**config.mk**
```make
export PLATFORM = ihp-sg13g2
export DESIGN_NAME = pot_filter
export DESIGN_NICKNAME = d
export VERILOG_FILES = /design/src/rtl/pot_filter_pkg.sv /design/src/rtl/pot_chan_ram.sv /design/src/rtl/pot_filter.sv
export SDC_FILE = /design/constraint.sdc
export NUM_CORES = 1
export LEC_CHECK = 0
export BUFFER_PORTS_ARGS = -buffer_cell sg13g2_buf_2
export CAP_MARGIN = 5
export CORE_MARGIN = 20
export CORE_UTILIZATION = 64
export CTS_BUF_LIST = sg13g2_buf_4 sg13g2_buf_8
export DETAILED_ROUTE_END_ITERATION = 12
export GPL_TIMING_DRIVEN = 0
export PLACE_DENSITY = 0.84
export SYNTH_ARGS = -nofsm -noshare
export SYNTH_HDL_FRONTEND = slang
export SYNTH_SLANG_ARGS = --single-unit
```
**constraint.sdc**
```tcl
create_clock -name clk -period 3.2 [get_ports clk]
set_input_delay 0.32 -clock clk [delete_from_list [all_inputs] [get_ports clk]]
set_output_delay 0.32 -clock clk [all_outputs]
set_load 0.02 [all_outputs]
```
**src/rtl/pot_filter_pkg.sv**
```systemverilog
// Shared definitions for the potentiometer filter block.
//   - Default parameter values for sample width, IIR shift and hysteresis.
//   - Channel count and channel index width.
//   - Scan FSM state encoding.
package pot_filter_pkg;

  localparam int unsigned ADC_WIDTH_DEF = 8;
  localparam int unsigned SHIFT_DEF     = 2;
  localparam int unsigned HYST_DEF      = 2;

  localparam int unsigned NUM_CHAN = 8;
  localparam int unsigned CHAN_W   = 3;

  typedef enum logic [2:0] {
    StIdle,
    StAddr,
    StCapture,
    StFilter,
    StCompare,
    StEmit
  } state_e;

endpackage

```
**src/rtl/pot_chan_ram.sv**
```systemverilog
// Per-channel store of the last reported value.
// An 8-entry distributed RAM with one synchronous write port and two
// asynchronous read ports: one used internally by the compare stage, one
// exposed as the readback port.
//   clk      : clock
//   reset    : synchronous active-high reset, clears every entry
//   wr_en    : write strobe (event handshake)
//   wr_addr  : channel being written
//   wr_data  : value being written
//   cmp_addr : internal read address (current scan channel)
//   cmp_q    : internal read data, combinational
//   rd_addr  : readback address
//   rd_q     : readback data, combinational
module pot_chan_ram
  import pot_filter_pkg::*;
#(
  parameter int unsigned ADC_WIDTH = ADC_WIDTH_DEF
) (
  input  logic                 clk,
  input  logic                 reset,
  input  logic                 wr_en,
  input  logic [CHAN_W-1:0]    wr_addr,
  input  logic [ADC_WIDTH-1:0] wr_data,
  input  logic [CHAN_W-1:0]    cmp_addr,
  output logic [ADC_WIDTH-1:0] cmp_q,
  input  logic [CHAN_W-1:0]    rd_addr,
  output logic [ADC_WIDTH-1:0] rd_q
);

  logic [ADC_WIDTH-1:0] mem_q [NUM_CHAN];

  always_ff @(posedge clk) begin
    if (reset) begin
      for (int i = 0; i < NUM_CHAN; i++) begin
        mem_q[i] <= '0;
      end
    end else if (wr_en) begin
      mem_q[wr_addr] <= wr_data;
    end
  end

  assign cmp_q = mem_q[cmp_addr];
  assign rd_q  = mem_q[rd_addr];

endmodule

```
**src/rtl/pot_filter.sv**
```systemverilog
// Eight-channel potentiometer smoother with change reporting.
// Scans the ADC sample file round-robin, runs a first-order IIR per channel
// (weight 1/2^SHIFT), and emits a valid/ready event whenever the filtered
// value has moved far enough from the last reported value.
//   clk       : clock
//   reset     : synchronous active-high reset
//   scan_en   : enables round-robin scanning
//   adc_addr  : read address into the ADC sample file (always the scan channel)
//   adc_q     : raw sample for adc_addr, combinational from the file
//   evt_valid : an event is presented
//   evt_ready : consumer accepts the event
//   evt_chan  : channel of the presented event
//   evt_value : new reported value of the presented event
//   rd_addr   : readback address for reported values
//   rd_q      : reported value of channel rd_addr, combinational
module pot_filter
  import pot_filter_pkg::*;
#(
  parameter int unsigned ADC_WIDTH = ADC_WIDTH_DEF,
  parameter int unsigned SHIFT     = SHIFT_DEF,
  parameter int unsigned HYST      = HYST_DEF
) (
  input  logic                 clk,
  input  logic                 reset,
  input  logic                 scan_en,
  output logic [CHAN_W-1:0]    adc_addr,
  input  logic [ADC_WIDTH-1:0] adc_q,
  output logic                 evt_valid,
  input  logic                 evt_ready,
  output logic [CHAN_W-1:0]    evt_chan,
  output logic [ADC_WIDTH-1:0] evt_value,
  input  logic [CHAN_W-1:0]    rd_addr,
  output logic [ADC_WIDTH-1:0] rd_q
);

  // Accumulator holds the filtered value scaled by 2^SHIFT. Its steady state
  // for input s is s<<SHIFT, and acc - (acc>>SHIFT) + s never exceeds that
  // width, so the extra SHIFT bits are sufficient.
  localparam int unsigned AccW = ADC_WIDTH + SHIFT;
  localparam logic [ADC_WIDTH-1:0] HystV = ADC_WIDTH'(HYST);

  state_e                state_q;
  logic [CHAN_W-1:0]     ch_q;
  logic [ADC_WIDTH-1:0]  sample_q;
  logic [AccW-1:0]       acc_q [NUM_CHAN];
  logic [NUM_CHAN-1:0]   primed_q;
  // Set once a channel has completed its first event handshake; until then
  // every compare raises an event so the consumer learns the initial value.
  logic [NUM_CHAN-1:0]   seen_q;

  logic [AccW-1:0]       acc_cur;
  logic [AccW-1:0]       acc_step;
  logic [AccW-1:0]       acc_load;
  logic [ADC_WIDTH-1:0]  filt;
  logic [ADC_WIDTH-1:0]  rep_cur;
  logic [ADC_WIDTH-1:0]  delta;
  logic                  at_endpoint;
  logic                  raise_evt;
  logic                  handshake;
  state_e                leave_state;

  assign adc_addr  = ch_q;
  assign handshake = evt_valid && evt_ready;

  // Filter datapath, evaluated against the current channel's accumulator.
  assign acc_cur  = acc_q[ch_q];
  assign acc_step = acc_cur - (acc_cur >> SHIFT) + AccW'(sample_q);
  assign acc_load = AccW'(sample_q) << SHIFT;
  assign filt     = ADC_WIDTH'(acc_cur >> SHIFT);

  // Change detection against the last reported value of this channel.
  always_comb begin
    delta = '0;
    if (filt >= rep_cur) begin
      delta = filt - rep_cur;
    end else begin
      delta = rep_cur - filt;
    end
  end

  // Small moves onto 0 or full scale still report, otherwise hysteresis could
  // leave the reported value stuck just short of an endpoint.
  assign at_endpoint = (filt != rep_cur) && ((filt == '0) || (filt == '1));
  assign raise_evt   = !seen_q[ch_q] || (delta >= HystV) || at_endpoint;

  assign leave_state = scan_en ? StAddr : StIdle;

  always_ff @(posedge clk) begin
    if (reset) begin
      state_q   <= StIdle;
      ch_q      <= '0;
      sample_q  <= '0;
      primed_q  <= '0;
      seen_q    <= '0;
      evt_valid <= 1'b0;
      evt_chan  <= '0;
      evt_value <= '0;
      for (int i = 0; i < NUM_CHAN; i++) begin
        acc_q[i] <= '0;
      end
    end else begin
      unique case (state_q)
        StIdle: begin
          if (scan_en) begin
            state_q <= StAddr;
          end
        end
        StAddr: begin
          state_q <= StCapture;
        end
        StCapture: begin
          sample_q <= adc_q;
          state_q  <= StFilter;
        end
        StFilter: begin
          if (!primed_q[ch_q]) begin
            // First visit: start at the sample instead of ramping up from 0.
            acc_q[ch_q]    <= acc_load;
            primed_q[ch_q] <= 1'b1;
          end else begin
            acc_q[ch_q] <= acc_step;
          end
          state_q <= StCompare;
        end
        StCompare: begin
          if (raise_evt) begin
            evt_valid <= 1'b1;
            evt_chan  <= ch_q;
            evt_value <= filt;
            state_q   <= StEmit;
          end else begin
            ch_q    <= ch_q + 1'b1;
            state_q <= leave_state;
          end
        end
        StEmit: begin
          // Hold everything until accepted; the scan stalls here.
          if (evt_ready) begin
            evt_valid    <= 1'b0;
            seen_q[ch_q] <= 1'b1;
            ch_q         <= ch_q + 1'b1;
            state_q      <= leave_state;
          end
        end
        default: begin
          state_q <= StIdle;
        end
      endcase
    end
  end

  pot_chan_ram #(
    .ADC_WIDTH (ADC_WIDTH)
  ) u_reported (
    .clk      (clk),
    .reset    (reset),
    .wr_en    (handshake),
    .wr_addr  (evt_chan),
    .wr_data  (evt_value),
    .cmp_addr (ch_q),
    .cmp_q    (rep_cur),
    .rd_addr  (rd_addr),
    .rd_q     (rd_q)
  );

endmodule

```
==> reports/qor.txt, run 1 <==
status: finished with violations
failing checks: max-fanout violations
fillers: 1407
well tap count: 0
reg2reg end: acc_q[1][6]
vias in the first global route: 11.0k
storage element area: 9260 um^2
pins over their fanout limit: 1
GRT Total Usage: 0.134
Ant. Diodes: 0
ys flop type: dfrbpq_1
Slowest cell on crit path: mux4_1
vias: 11.3k
PnR Total Power: 0.00557 W
Yosys warning total: 1
maxcap violations: 0
largest net degree at the start of global routing: 17
total grt overflow: 0
DRT iter0 DRCs: 970
TNS Setup: 0 ns
fin util: 0.769
Slew Limit Fails: 0
WHS Path Cells: 3
initial core utilization: 0.653
Worst Setup Start Kind: flip-flop
endpoints failing setup: 0
Num CTS Buffers: 49
R2R cell count: 20
die area: 50600 um^2
Final Net Count: 1730
Max IR drop VDD: 8.87 mV
initial antenna violation count: 0
CP Capture Type: flip-flop
WP data required: 3.38 ns
Fin Clk Skew: 0.00833 ns
Seq/Total Area, Yosys: 0.423
DIE WIDTH: 225 um
Worst Hold Endpoint: sample_q[0]
sw power: 0.00100 W
CTS tree: done
Slew HR: 0.663
Die Span Y: 225 um
leading cell type in the layout, fill and taps excluded: nand2_1
Cell Int Power: 0.00456 W
Sw Ratio: 0.181
Reg power frac: 0.583
drt total wl: 51.9 mm
Comb power frac: 0.089
Layout area overhead: 17.7%
mapped cell area: 21900 um^2
Critical Path Most Common Cell: buf_8
worst-margin pin slew: 0.845 ns
cts hold-fix bufs: 0
LEAKAGE: 643 nW
port bufs: 34
PD cells: 216 nW/um^2
Syn Area/Cell: 16.5 um^2
most frequent cells in the layout: nand2_1, tiehi, dfrbpq_1
clk sinks: 189
hpwl dp: 39.8 mm
part of the power in the clock network: 0.327
routed len/inst: 30.2 um
Max clock buf depth: 3
Crit path arrival time: 3.27 ns
crit-path cells: buf_16 -> buf_8 -> buf_8 -> mux4_1 -> mux2_1 -> buf_8 -> buf_2 -> xnor2_1 -> buf_1 -> or2_1 -> a21o_1 -> a22oi_1 -> a21oi_2 -> mux2_1 -> nand4_1 -> buf_4 -> buf_8 -> buf_2 -> or4_1 -> nand4_1
Mapped Cells: 1330
vias per cell: 6.59
# DRC: 0
antenna viol nets, final: 0
FF+latch count, synth: 189
layout cell share with drive strength beyond 1: 0.0967
Ports: 38
Setup CP Type: flip-flop to flip-flop
Worst Hold Launch: adc_q[0]
Final period util: 0.964
CP Max Fanout: 8
1st-pass router iterations: 5
library cells used by synthesis: 40
Final GP Congestion: 0.514
delay of the slowest cell on the worst path: 0.28 ns
clk root buf: buf_8
R2R Setup Slk: 0.11 ns
core area: 33500 um^2
shortest period the worst path allows: 3.09 ns
row count: 48
Clk pin slew, worst setup/hold paths: 0.03 ns
Fmax: 324 MHz
first-pass GRT wire length: 78.7 mm
area of the multi-input gates: 11300 um^2
H-tree depth: 5
hold crit path type: primary input to flip-flop
Worst-Skew Late Latency: 0.31 ns
final hold viol count: 0
[synth_stat cells (14+ instances only)]
master	n	area [um^2]
nand3_1	43	390
inv_1	19	103
nor3_1	24	218
mux4_1	58	2210
mux2_1	68	1230
xnor2_1	24	348
buf_1	96	697
o21ai_1	151	1370
nand2_1	276	2000
nor2b_1	48	435
dfrbpq_1	189	9260
nor2_1	65	472
nand2b_1	21	191
nand4_1	24	261
a22oi_1	14	152
xor2_1	14	203
a21oi_1	50	454
and2_1	30	272
[cell families after synthesis]
kind of cell	after synthesis	share of synthesized area
AND/OR/NAND/NOR	580	0.221
buffers and inverters	150	0.0632
flip-flops	189	0.423
multiplexers	128	0.159
AO/OA/AOI/OAI	244	0.108
other	1	0.000331
XOR/XNOR	38	0.0252
[power by group through the flow]
| stage | combinational, W | clock [W] | sequential (W) |
|---|---|---|---|
| floorplan | 0.000336 | 0 | 0.00327 |
| global placement | 0.000430 | 0 | 0.00328 |
| detailed placement | 0.000462 | 0 | 0.00328 |
| CTS | 0.000473 | 0.00181 | 0.00325 |
| global route | 0.000539 | 0.00191 | 0.00325 |
| finish | 0.000498 | 0.00182 | 0.00325 |
[area by class of cell]
cell class / instances / area share
Multi-Input combinational cell: 990 / 0.438
Sequential cell: 189 / 0.359
Tie cell: 189 / 0.0532
Timing Repair Buffer: 146 / 0.0504
Buffer: 130 / 0.0494
Clock buffer: 49 / 0.0448
Inverter: 20 / 0.00457
Clock inverter: 3 / 0.000633
[critical path: cells and delay by family, from the launching register on]
kind,cells,cell delay (ns)
DFF,1,0.22
xor gates and xnor gates,1,0.15
and+or+nand+nor,4,0.63
buffers and inverters,9,0.95
muxes,3,0.58
AOI/OAI and AO/OA,3,0.42
[stage by stage]
stage	area [um^2]	hold WS [ns]	std cells	worst slack [ns]
after global routing	25800	0.157	1716	-0.0289
after CTS	25600	0.166	1699	0.00462
final	25800	0.183	1716	0.114
after floorplan	23300	0.260	1518	0.732
after global placement	23600	0.270	1552	0.199
after detailed placement	24200	0.276	1638	-0.992
[repair_timing]
item / in CTS / in global routing
setup buffers: 9 / 17
pin swaps: 5 / 10
endpoints found under the setup margin: 68 / 59
gates resized for setup: 29 / 22
[worst max-delay path by stage]
stage,endpoint,slack (ns)
2_1_floorplan,flip-flop,0.73
3_3_place_gp,flip-flop,0.20
3_5_place_dp,evt_value[3],-0.99
4_1_cts,evt_value[3],0.005
5_1_grt,adc_addr[1],-0.03
6_report,acc_q[1][6],0.11
[state kept, by name, summed over array words and instances, names as in the netlist, named ones only]
name / count
acc_q: 80
adc_addr: 3
evt_chan: 3
evt_valid: 1
evt_value: 8
primed_q: 8
sample_q: 8
seen_q: 8
state_q: 3
u_reported.mem_q: 64
[layer usage]
metal / wire length [um] / track usage
Metal5: 101 / 0
Metal4: 4260 / 0.00889
Metal3: 22700 / 0.212
Metal2: 24800 / 0.330
Note: power is estimated with default switching activity, not from simulation.
==> run 2: changes to the inputs <==
--- a/config.mk
+++ b/config.mk
@@ -5,10 +5,11 @@
 export SDC_FILE = /design/constraint.sdc
 export NUM_CORES = 1
 export LEC_CHECK = 0
+export ABC_AREA = 1
 export BUFFER_PORTS_ARGS = -buffer_cell sg13g2_buf_2
 export CAP_MARGIN = 5
 export CORE_MARGIN = 20
-export CORE_UTILIZATION = 64
+export CORE_UTILIZATION = 63
 export CTS_BUF_LIST = sg13g2_buf_4 sg13g2_buf_8
 export DETAILED_ROUTE_END_ITERATION = 12
 export GPL_TIMING_DRIVEN = 0
==> reports/qor.txt, run 2 <==
status: finished with violations
failing checks: max-fanout violations
Slew Limit Fails: 0
fillers: 1359
CP Capture Type: flip-flop
1st-pass router iterations: 5
part of the power in the clock network: 0.328
Ant. Diodes: 0
H-tree depth: 5
Crit path arrival time: 3.21 ns
delay of the slowest cell on the worst path: 0.19 ns
clk sinks: 189
Seq/Total Area, Yosys: 0.470
routed len/inst: 28.2 um
post-route cell area: 23700 um^2
mapped cell area: 19700 um^2
DIE WIDTH: 217 um
endpoints failing setup: 0
DRT iter0 DRCs: 904
cts hold-fix bufs: 0
CTS tree: done
dpl cell area: 21900 um^2
Worst Hold Endpoint: sample_q[4]
Ports: 38
die area: 47000 um^2
core area: 30600 um^2
vias: 11.1k
Die Span Y: 217 um
Final Net Count: 1764
Reg with most FFs: acc_q
hold_ws: 0.221 ns
fin util: 0.774
Yosys top cell by area: dfrbpq_1
synth top area cells: dfrbpq_1, o21ai_1, nand2_1
Yosys warning total: 1
Cell Int Power: 0.00450 W
total grt overflow: 0
GRT Total Usage: 0.137
WP data required: 3.37 ns
reg2reg end: evt_value[5]
top flop regs: acc_q (80), u_reported.mem_q (64)
port bufs: 33
worst-margin pin slew: 0.516 ns
Critical Path Most Common Cell: buf_8
Final GP Congestion: 0.512
Worst Hold Launch: adc_q[4]
Num CTS Buffers: 49
# DRC: 0
PD cells: 232 nW/um^2
Post-synth top cells: nand2_1, o21ai_1, dfrbpq_1
WHS Path Cells: 3
Fmax: 328 MHz
CP Max Fanout: 8
most frequent cells in the layout: nand2_1, o21ai_1, tiehi
first-pass GRT wire length: 73.6 mm
Reg power frac: 0.591
Syn Area/Cell: 14.3 um^2
largest net degree at the start of global routing: 17
top cell type's share of synthesized area: 0.470
Mapped Cells: 1374
TNS Setup: 0 ns
LEAKAGE: 577 nW
initial antenna violation count: 0
Final period util: 0.951
Max IR drop VDD: 3.89 mV
R2R cell count: 34
sw power: 0.000987 W
row count: 46
maxcap violations: 0
vias in the first global route: 10.4k
FF+latch count, synth: 189
clk root buf: buf_8
well tap count: 0
shortest period the worst path allows: 3.04 ns
Sw Ratio: 0.180
final hold viol count: 0
Comb power frac: 0.081
hpwl dp: 37.2 mm
drt total wl: 49.4 mm
hold crit path type: primary input to flip-flop
ys flop type: dfrbpq_1
initial core utilization: 0.643
Worst Setup Start Kind: flip-flop
Setup CP Type: flip-flop to flip-flop
layout cell share with drive strength beyond 1: 0.115
Layout area overhead: 20.5%
Worst-Skew Late Latency: 0.31 ns
leading cell type in the layout, fill and taps excluded: nand2_1
most common cell in the netlist: nand2_1
R2R Setup Slk: 0.16 ns
Slew HR: 0.794
Fin Clk Skew: 0.00984 ns
max reg flops: 80
Max clock buf depth: 3
antenna viol nets, final: 0
Slowest cell on crit path: dfrbpq_2
pins over their fanout limit: 1
vias per cell: 6.34
Clk pin slew, worst setup/hold paths: 0.03 ns
library cells used by synthesis: 36
-- run 2: cell types whose count changed in the layout (fill, tap and decap cells not counted), sizes merged, moves of 17 or more --
cell,change
mux2,-70
and2,-28
buf,-68
nand2,+29
nand4,-17
nand2b,+36
a21oi,+93
nor2b,-46
inv,+102
o21ai,+83
mux4,-58
nand3,+33
-- run 2: worst max-delay path by stage --
stage               from      endpoint  slack (ns)  cells past startpoint
4_1_cts        flip-flop  evt_value[5]      0.0002                     36
3_5_place_dp   flip-flop  evt_value[5]       -0.93                     33
6_report       flip-flop  evt_value[5]        0.16                     34
2_1_floorplan  flip-flop   evt_chan[1]        0.93                     26
3_3_place_gp   flip-flop     flip-flop        0.44                     23
5_1_grt        flip-flop  evt_value[5]       -0.05                     33
-- run 2: cells by family (layout without fill, tap and decap cells) --
group,after synthesis,after routing,synth area share
simple gates,553,553,0.225
compound gates,408,408,0.192
buf+inv,194,382,0.0909
flops,189,189,0.470
xor+xnor,29,29,0.0214
other cells,1,189,0.000369
-- run 2: metrics by stage --
stage,setup WS (ns),cells,total power (W)
CTS,0.000249,1730,0.00547
floorplan,0.930,1562,0.00356
detailed placement,-0.926,1665,0.00368
global placement,0.441,1595,0.00365
finish,0.155,1750,0.00549
global route,-0.0497,1750,0.00564
-- run 2: worst max-delay path, delay by kind of cell, from the launching register on --
kind / cells / cell delay [ns]
AND/OR/NAND/NOR: 13 / 0.90
AO/OA/AOI/OAI: 6 / 0.53
flip-flops: 1 / 0.19
buffers and inverters: 15 / 1.26
-- run 2: per-layer routing --
layer | vias up | GRT usage | share of wire | routed length (um)
Metal5 | - | 0.00147 | 0.0093 | 458
Metal4 | 52 | 0.00832 | 0.10 | 5080
Metal3 | 787 | 0.226 | 0.45 | 22100
Metal2 | 4985 | 0.324 | 0.44 | 21800
Metal1 | 5266 | - | - | -
-- run 2: final cells by class --
cell class              instances  area [um^2]  share of cell area
clock inverters                 3         16.3            0.000688
flip-flops and latches        189         9260               0.390
repair buffers                137         1420              0.0599
plain buffers                  71         1050              0.0442
clock buffers                  49         1160              0.0487
inverters                     122          731              0.0308
multi-input cells             990         8720               0.367
tie cells                     189         1370              0.0578
-- run 2: power by group through the flow --
| stage | Clock (W) | Combinational (W) | Sequential [W] |
|---|---|---|---|
| finish | 0.00180 | 0.000446 | 0.00324 |
| detailed placement | 0 | 0.000410 | 0.00327 |
| floorplan | 0 | 0.000288 | 0.00327 |
| global route | 0.00191 | 0.000491 | 0.00324 |
| global placement | 0 | 0.000382 | 0.00327 |
| CTS | 0.00180 | 0.000421 | 0.00324 |
-- run 2: timing repair --
action,in CTS,in global routing
pin swaps,13,33
hold endpoints to repair,0,0
endpoints found under the setup margin,60,36
resized for setup,57,30
setup buffers,13,22
==> run 3: changes to the inputs <==
--- a/config.mk
+++ b/config.mk
@@ -9,11 +9,11 @@
 export BUFFER_PORTS_ARGS = -buffer_cell sg13g2_buf_2
 export CAP_MARGIN = 5
 export CORE_MARGIN = 20
-export CORE_UTILIZATION = 63
-export CTS_BUF_LIST = sg13g2_buf_4 sg13g2_buf_8
+export CORE_UTILIZATION = 62
+export CTS_BUF_LIST = sg13g2_buf_8 sg13g2_buf_16
 export DETAILED_ROUTE_END_ITERATION = 12
 export GPL_TIMING_DRIVEN = 0
-export PLACE_DENSITY = 0.84
+export PLACE_DENSITY = 0.82
 export SYNTH_ARGS = -nofsm -noshare
 export SYNTH_HDL_FRONTEND = slang
 export SYNTH_SLANG_ARGS = --single-unit
==> constraint.sdc (replaced) <==
create_clock -name clk -period 2.9 [get_ports clk]
set_input_delay 0.29 -clock clk [delete_from_list [all_inputs] [get_ports clk]]
set_output_delay 0.29 -clock clk [all_outputs]
set_load 0.02 [all_outputs]
==> reports/qor.txt, run 3 (synthesized netlist as in run 2, its figures left out) <==
Worst-Skew Late Latency: 0.38 ns
Fin Clk Skew: 0.00661 ns
crit path to: evt_value[7]
LEAKAGE: 562 nW
max reg flops: 80
fillers: 1223
R2R cell count: 30
Max IR drop VDD: 19.8 mV
total grt overflow: 0
CP Capture Type: flip-flop
DRT iter0 DRCs: 908
reg2reg end: evt_value[7]
maxcap violations: 0
Final Net Count: 1808
Max clock buf depth: 3
well tap count: 0
clk root buf: buf_8
status: finished with violations
RSZ-0062 raised after global routing: yes
CP Max Fanout: 7
delay of the slowest cell on the worst path: 0.21 ns
PnR Total Power: 0.00660 W
shortest period the worst path allows: 3.13 ns
CP Buf/Inv Count: 12
Clk pin slew, worst setup/hold paths: 0.03 ns
endpoints failing setup: 20
TNS Setup: -3.99 ns
drt total wl: 53.7 mm
core area: 30900 um^2
hpwl dp: 37.3 mm
1st-pass router iterations: 5
Fmax: 319 MHz
Reg with most FFs: acc_q
crit-path leading delay family: buffers and inverters
WP data required: 3.14 ns
final worst setup slack: -0.232 ns
Levels on crit path: 30
antenna viol nets, final: 0
Metal4 wire length: 6.90 mm
Cell Int Power: 0.00539 W
initial antenna violation count: 0
fin util: 0.808
part of the power in the clock network: 0.376
Ant. Diodes: 0
storage element area: 9260 um^2
CTS tree: done
vias per cell: 6.45
initial core utilization: 0.638
H-tree depth: 5
Reg power frac: 0.542
leading cell type in the layout, fill and taps excluded: nand2_1
layout cell share with drive strength beyond 1: 0.133
Setup CP Type: flip-flop to flip-flop
R2R Setup Slk: -0.23 ns
vias: 11.6k
Die Span Y: 218 um
final hold viol count: 0
DIE WIDTH: 218 um
wire length on Metal2: 23.0 mm
GRT Total Usage: 0.143
port bufs: 33
cts hold-fix bufs: 0
worst-margin pin slew: 0.471 ns
largest net degree at the start of global routing: 17
Comb power frac: 0.082
PD cells: 264 nW/um^2
Slowest cell on crit path: o21ai_1
sw power: 0.00121 W
Layout area overhead: 26.7%
Sw Ratio: 0.183
Slew HR: 0.812
top flop regs: acc_q (80), u_reported.mem_q (64)
pins over their fanout limit: 1
Final GP Congestion: 0.496
clk sinks: 189
Crit path arrival time: 3.37 ns
Num CTS Buffers: 49
area of the multi-input gates: 8850 um^2
vias in the first global route: 10.6k
hold crit path type: primary input to flip-flop
Slew Limit Fails: 0
Non-Filler Instances: 1794
DP Cell Count: 1665
Final period util: 1.08
# DRC: 0
first-pass GRT wire length: 77.2 mm
Worst Setup Start Kind: flip-flop
Ports: 38
routed len/inst: 29.9 um
die area: 47600 um^2
row count: 46
most frequent cells in the layout: nand2_1, o21ai_1, tiehi
wire length on Metal3: 23.2 mm
failing checks: max-fanout violations, negative setup slack
## run 3: worst min path at each step
stage                start          end  slack, ns  cells past startpoint
2_1_floorplan    seen_q[2]    seen_q[2]       0.26                      2
3_3_place_gp     seen_q[2]    seen_q[2]       0.27                      2
3_5_place_dp   primed_q[7]  primed_q[7]       0.28                      2
4_1_cts           adc_q[3]  sample_q[3]       0.11                      3
5_1_grt           adc_q[3]  sample_q[3]       0.12                      3
6_report          adc_q[3]  sample_q[3]       0.13                      3
## run 3: routing by layer
layer   GRT usage  part of all wire  vias to the layer above
Metal4     0.0167              0.13                       46
Metal3      0.230              0.43                      927
Metal2      0.337              0.43                     5246
Metal1          -                 -                     5352
Metal5    0.00152             0.010                        -
## run 3: layout make-up
class | count | share of cell area
multi-input cells | 990 | 0.355
flip-flops and latches | 189 | 0.371
clock inverters | 3 | 0.000655
clock buffers | 49 | 0.0603
inverters | 122 | 0.0295
tie cells | 189 | 0.0550
plain buffers | 70 | 0.0460
repair buffers | 182 | 0.0824
## run 3: power groups by stage
| stage | Clock, W | Combinational (W) | Sequential [W] |
|---|---|---|---|
| floorplan | 0 | 0.000318 | 0.00361 |
| global placement | 0 | 0.000426 | 0.00361 |
| detailed placement | 0 | 0.000458 | 0.00361 |
| CTS | 0.00247 | 0.000482 | 0.00358 |
| global route | 0.00257 | 0.000587 | 0.00358 |
| finish | 0.00248 | 0.000540 | 0.00358 |
## run 3: stage by stage
stage / hold WS, ns / setup slack, ns / area, um^2
final: 0.128 / -0.232 / 24900
after detailed placement: 0.276 / -1.40 / 21900
after global routing: 0.116 / -0.504 / 24900
after floorplan: 0.261 / 0.630 / 21100
after global placement: 0.271 / 0.103 / 21400
after CTS: 0.112 / 0.000733 / 24400
## run 3: repair_timing
item	CTS	global route
resized for setup	103	46
setup buffers	48	35
cloned	0	0
setup endpoints to repair	84	52
pin swaps	38	36
endpoints found under the hold margin	0	0
## run 3: worst reg2reg max path, delay by kind of cell, from the launching register on
family / cells / stage delay (ns)
and+or+nand+nor: 11 / 0.89
AOI/OAI and AO/OA: 7 / 0.91
buffers and inverters: 12 / 1.02
DFF: 1 / 0.19
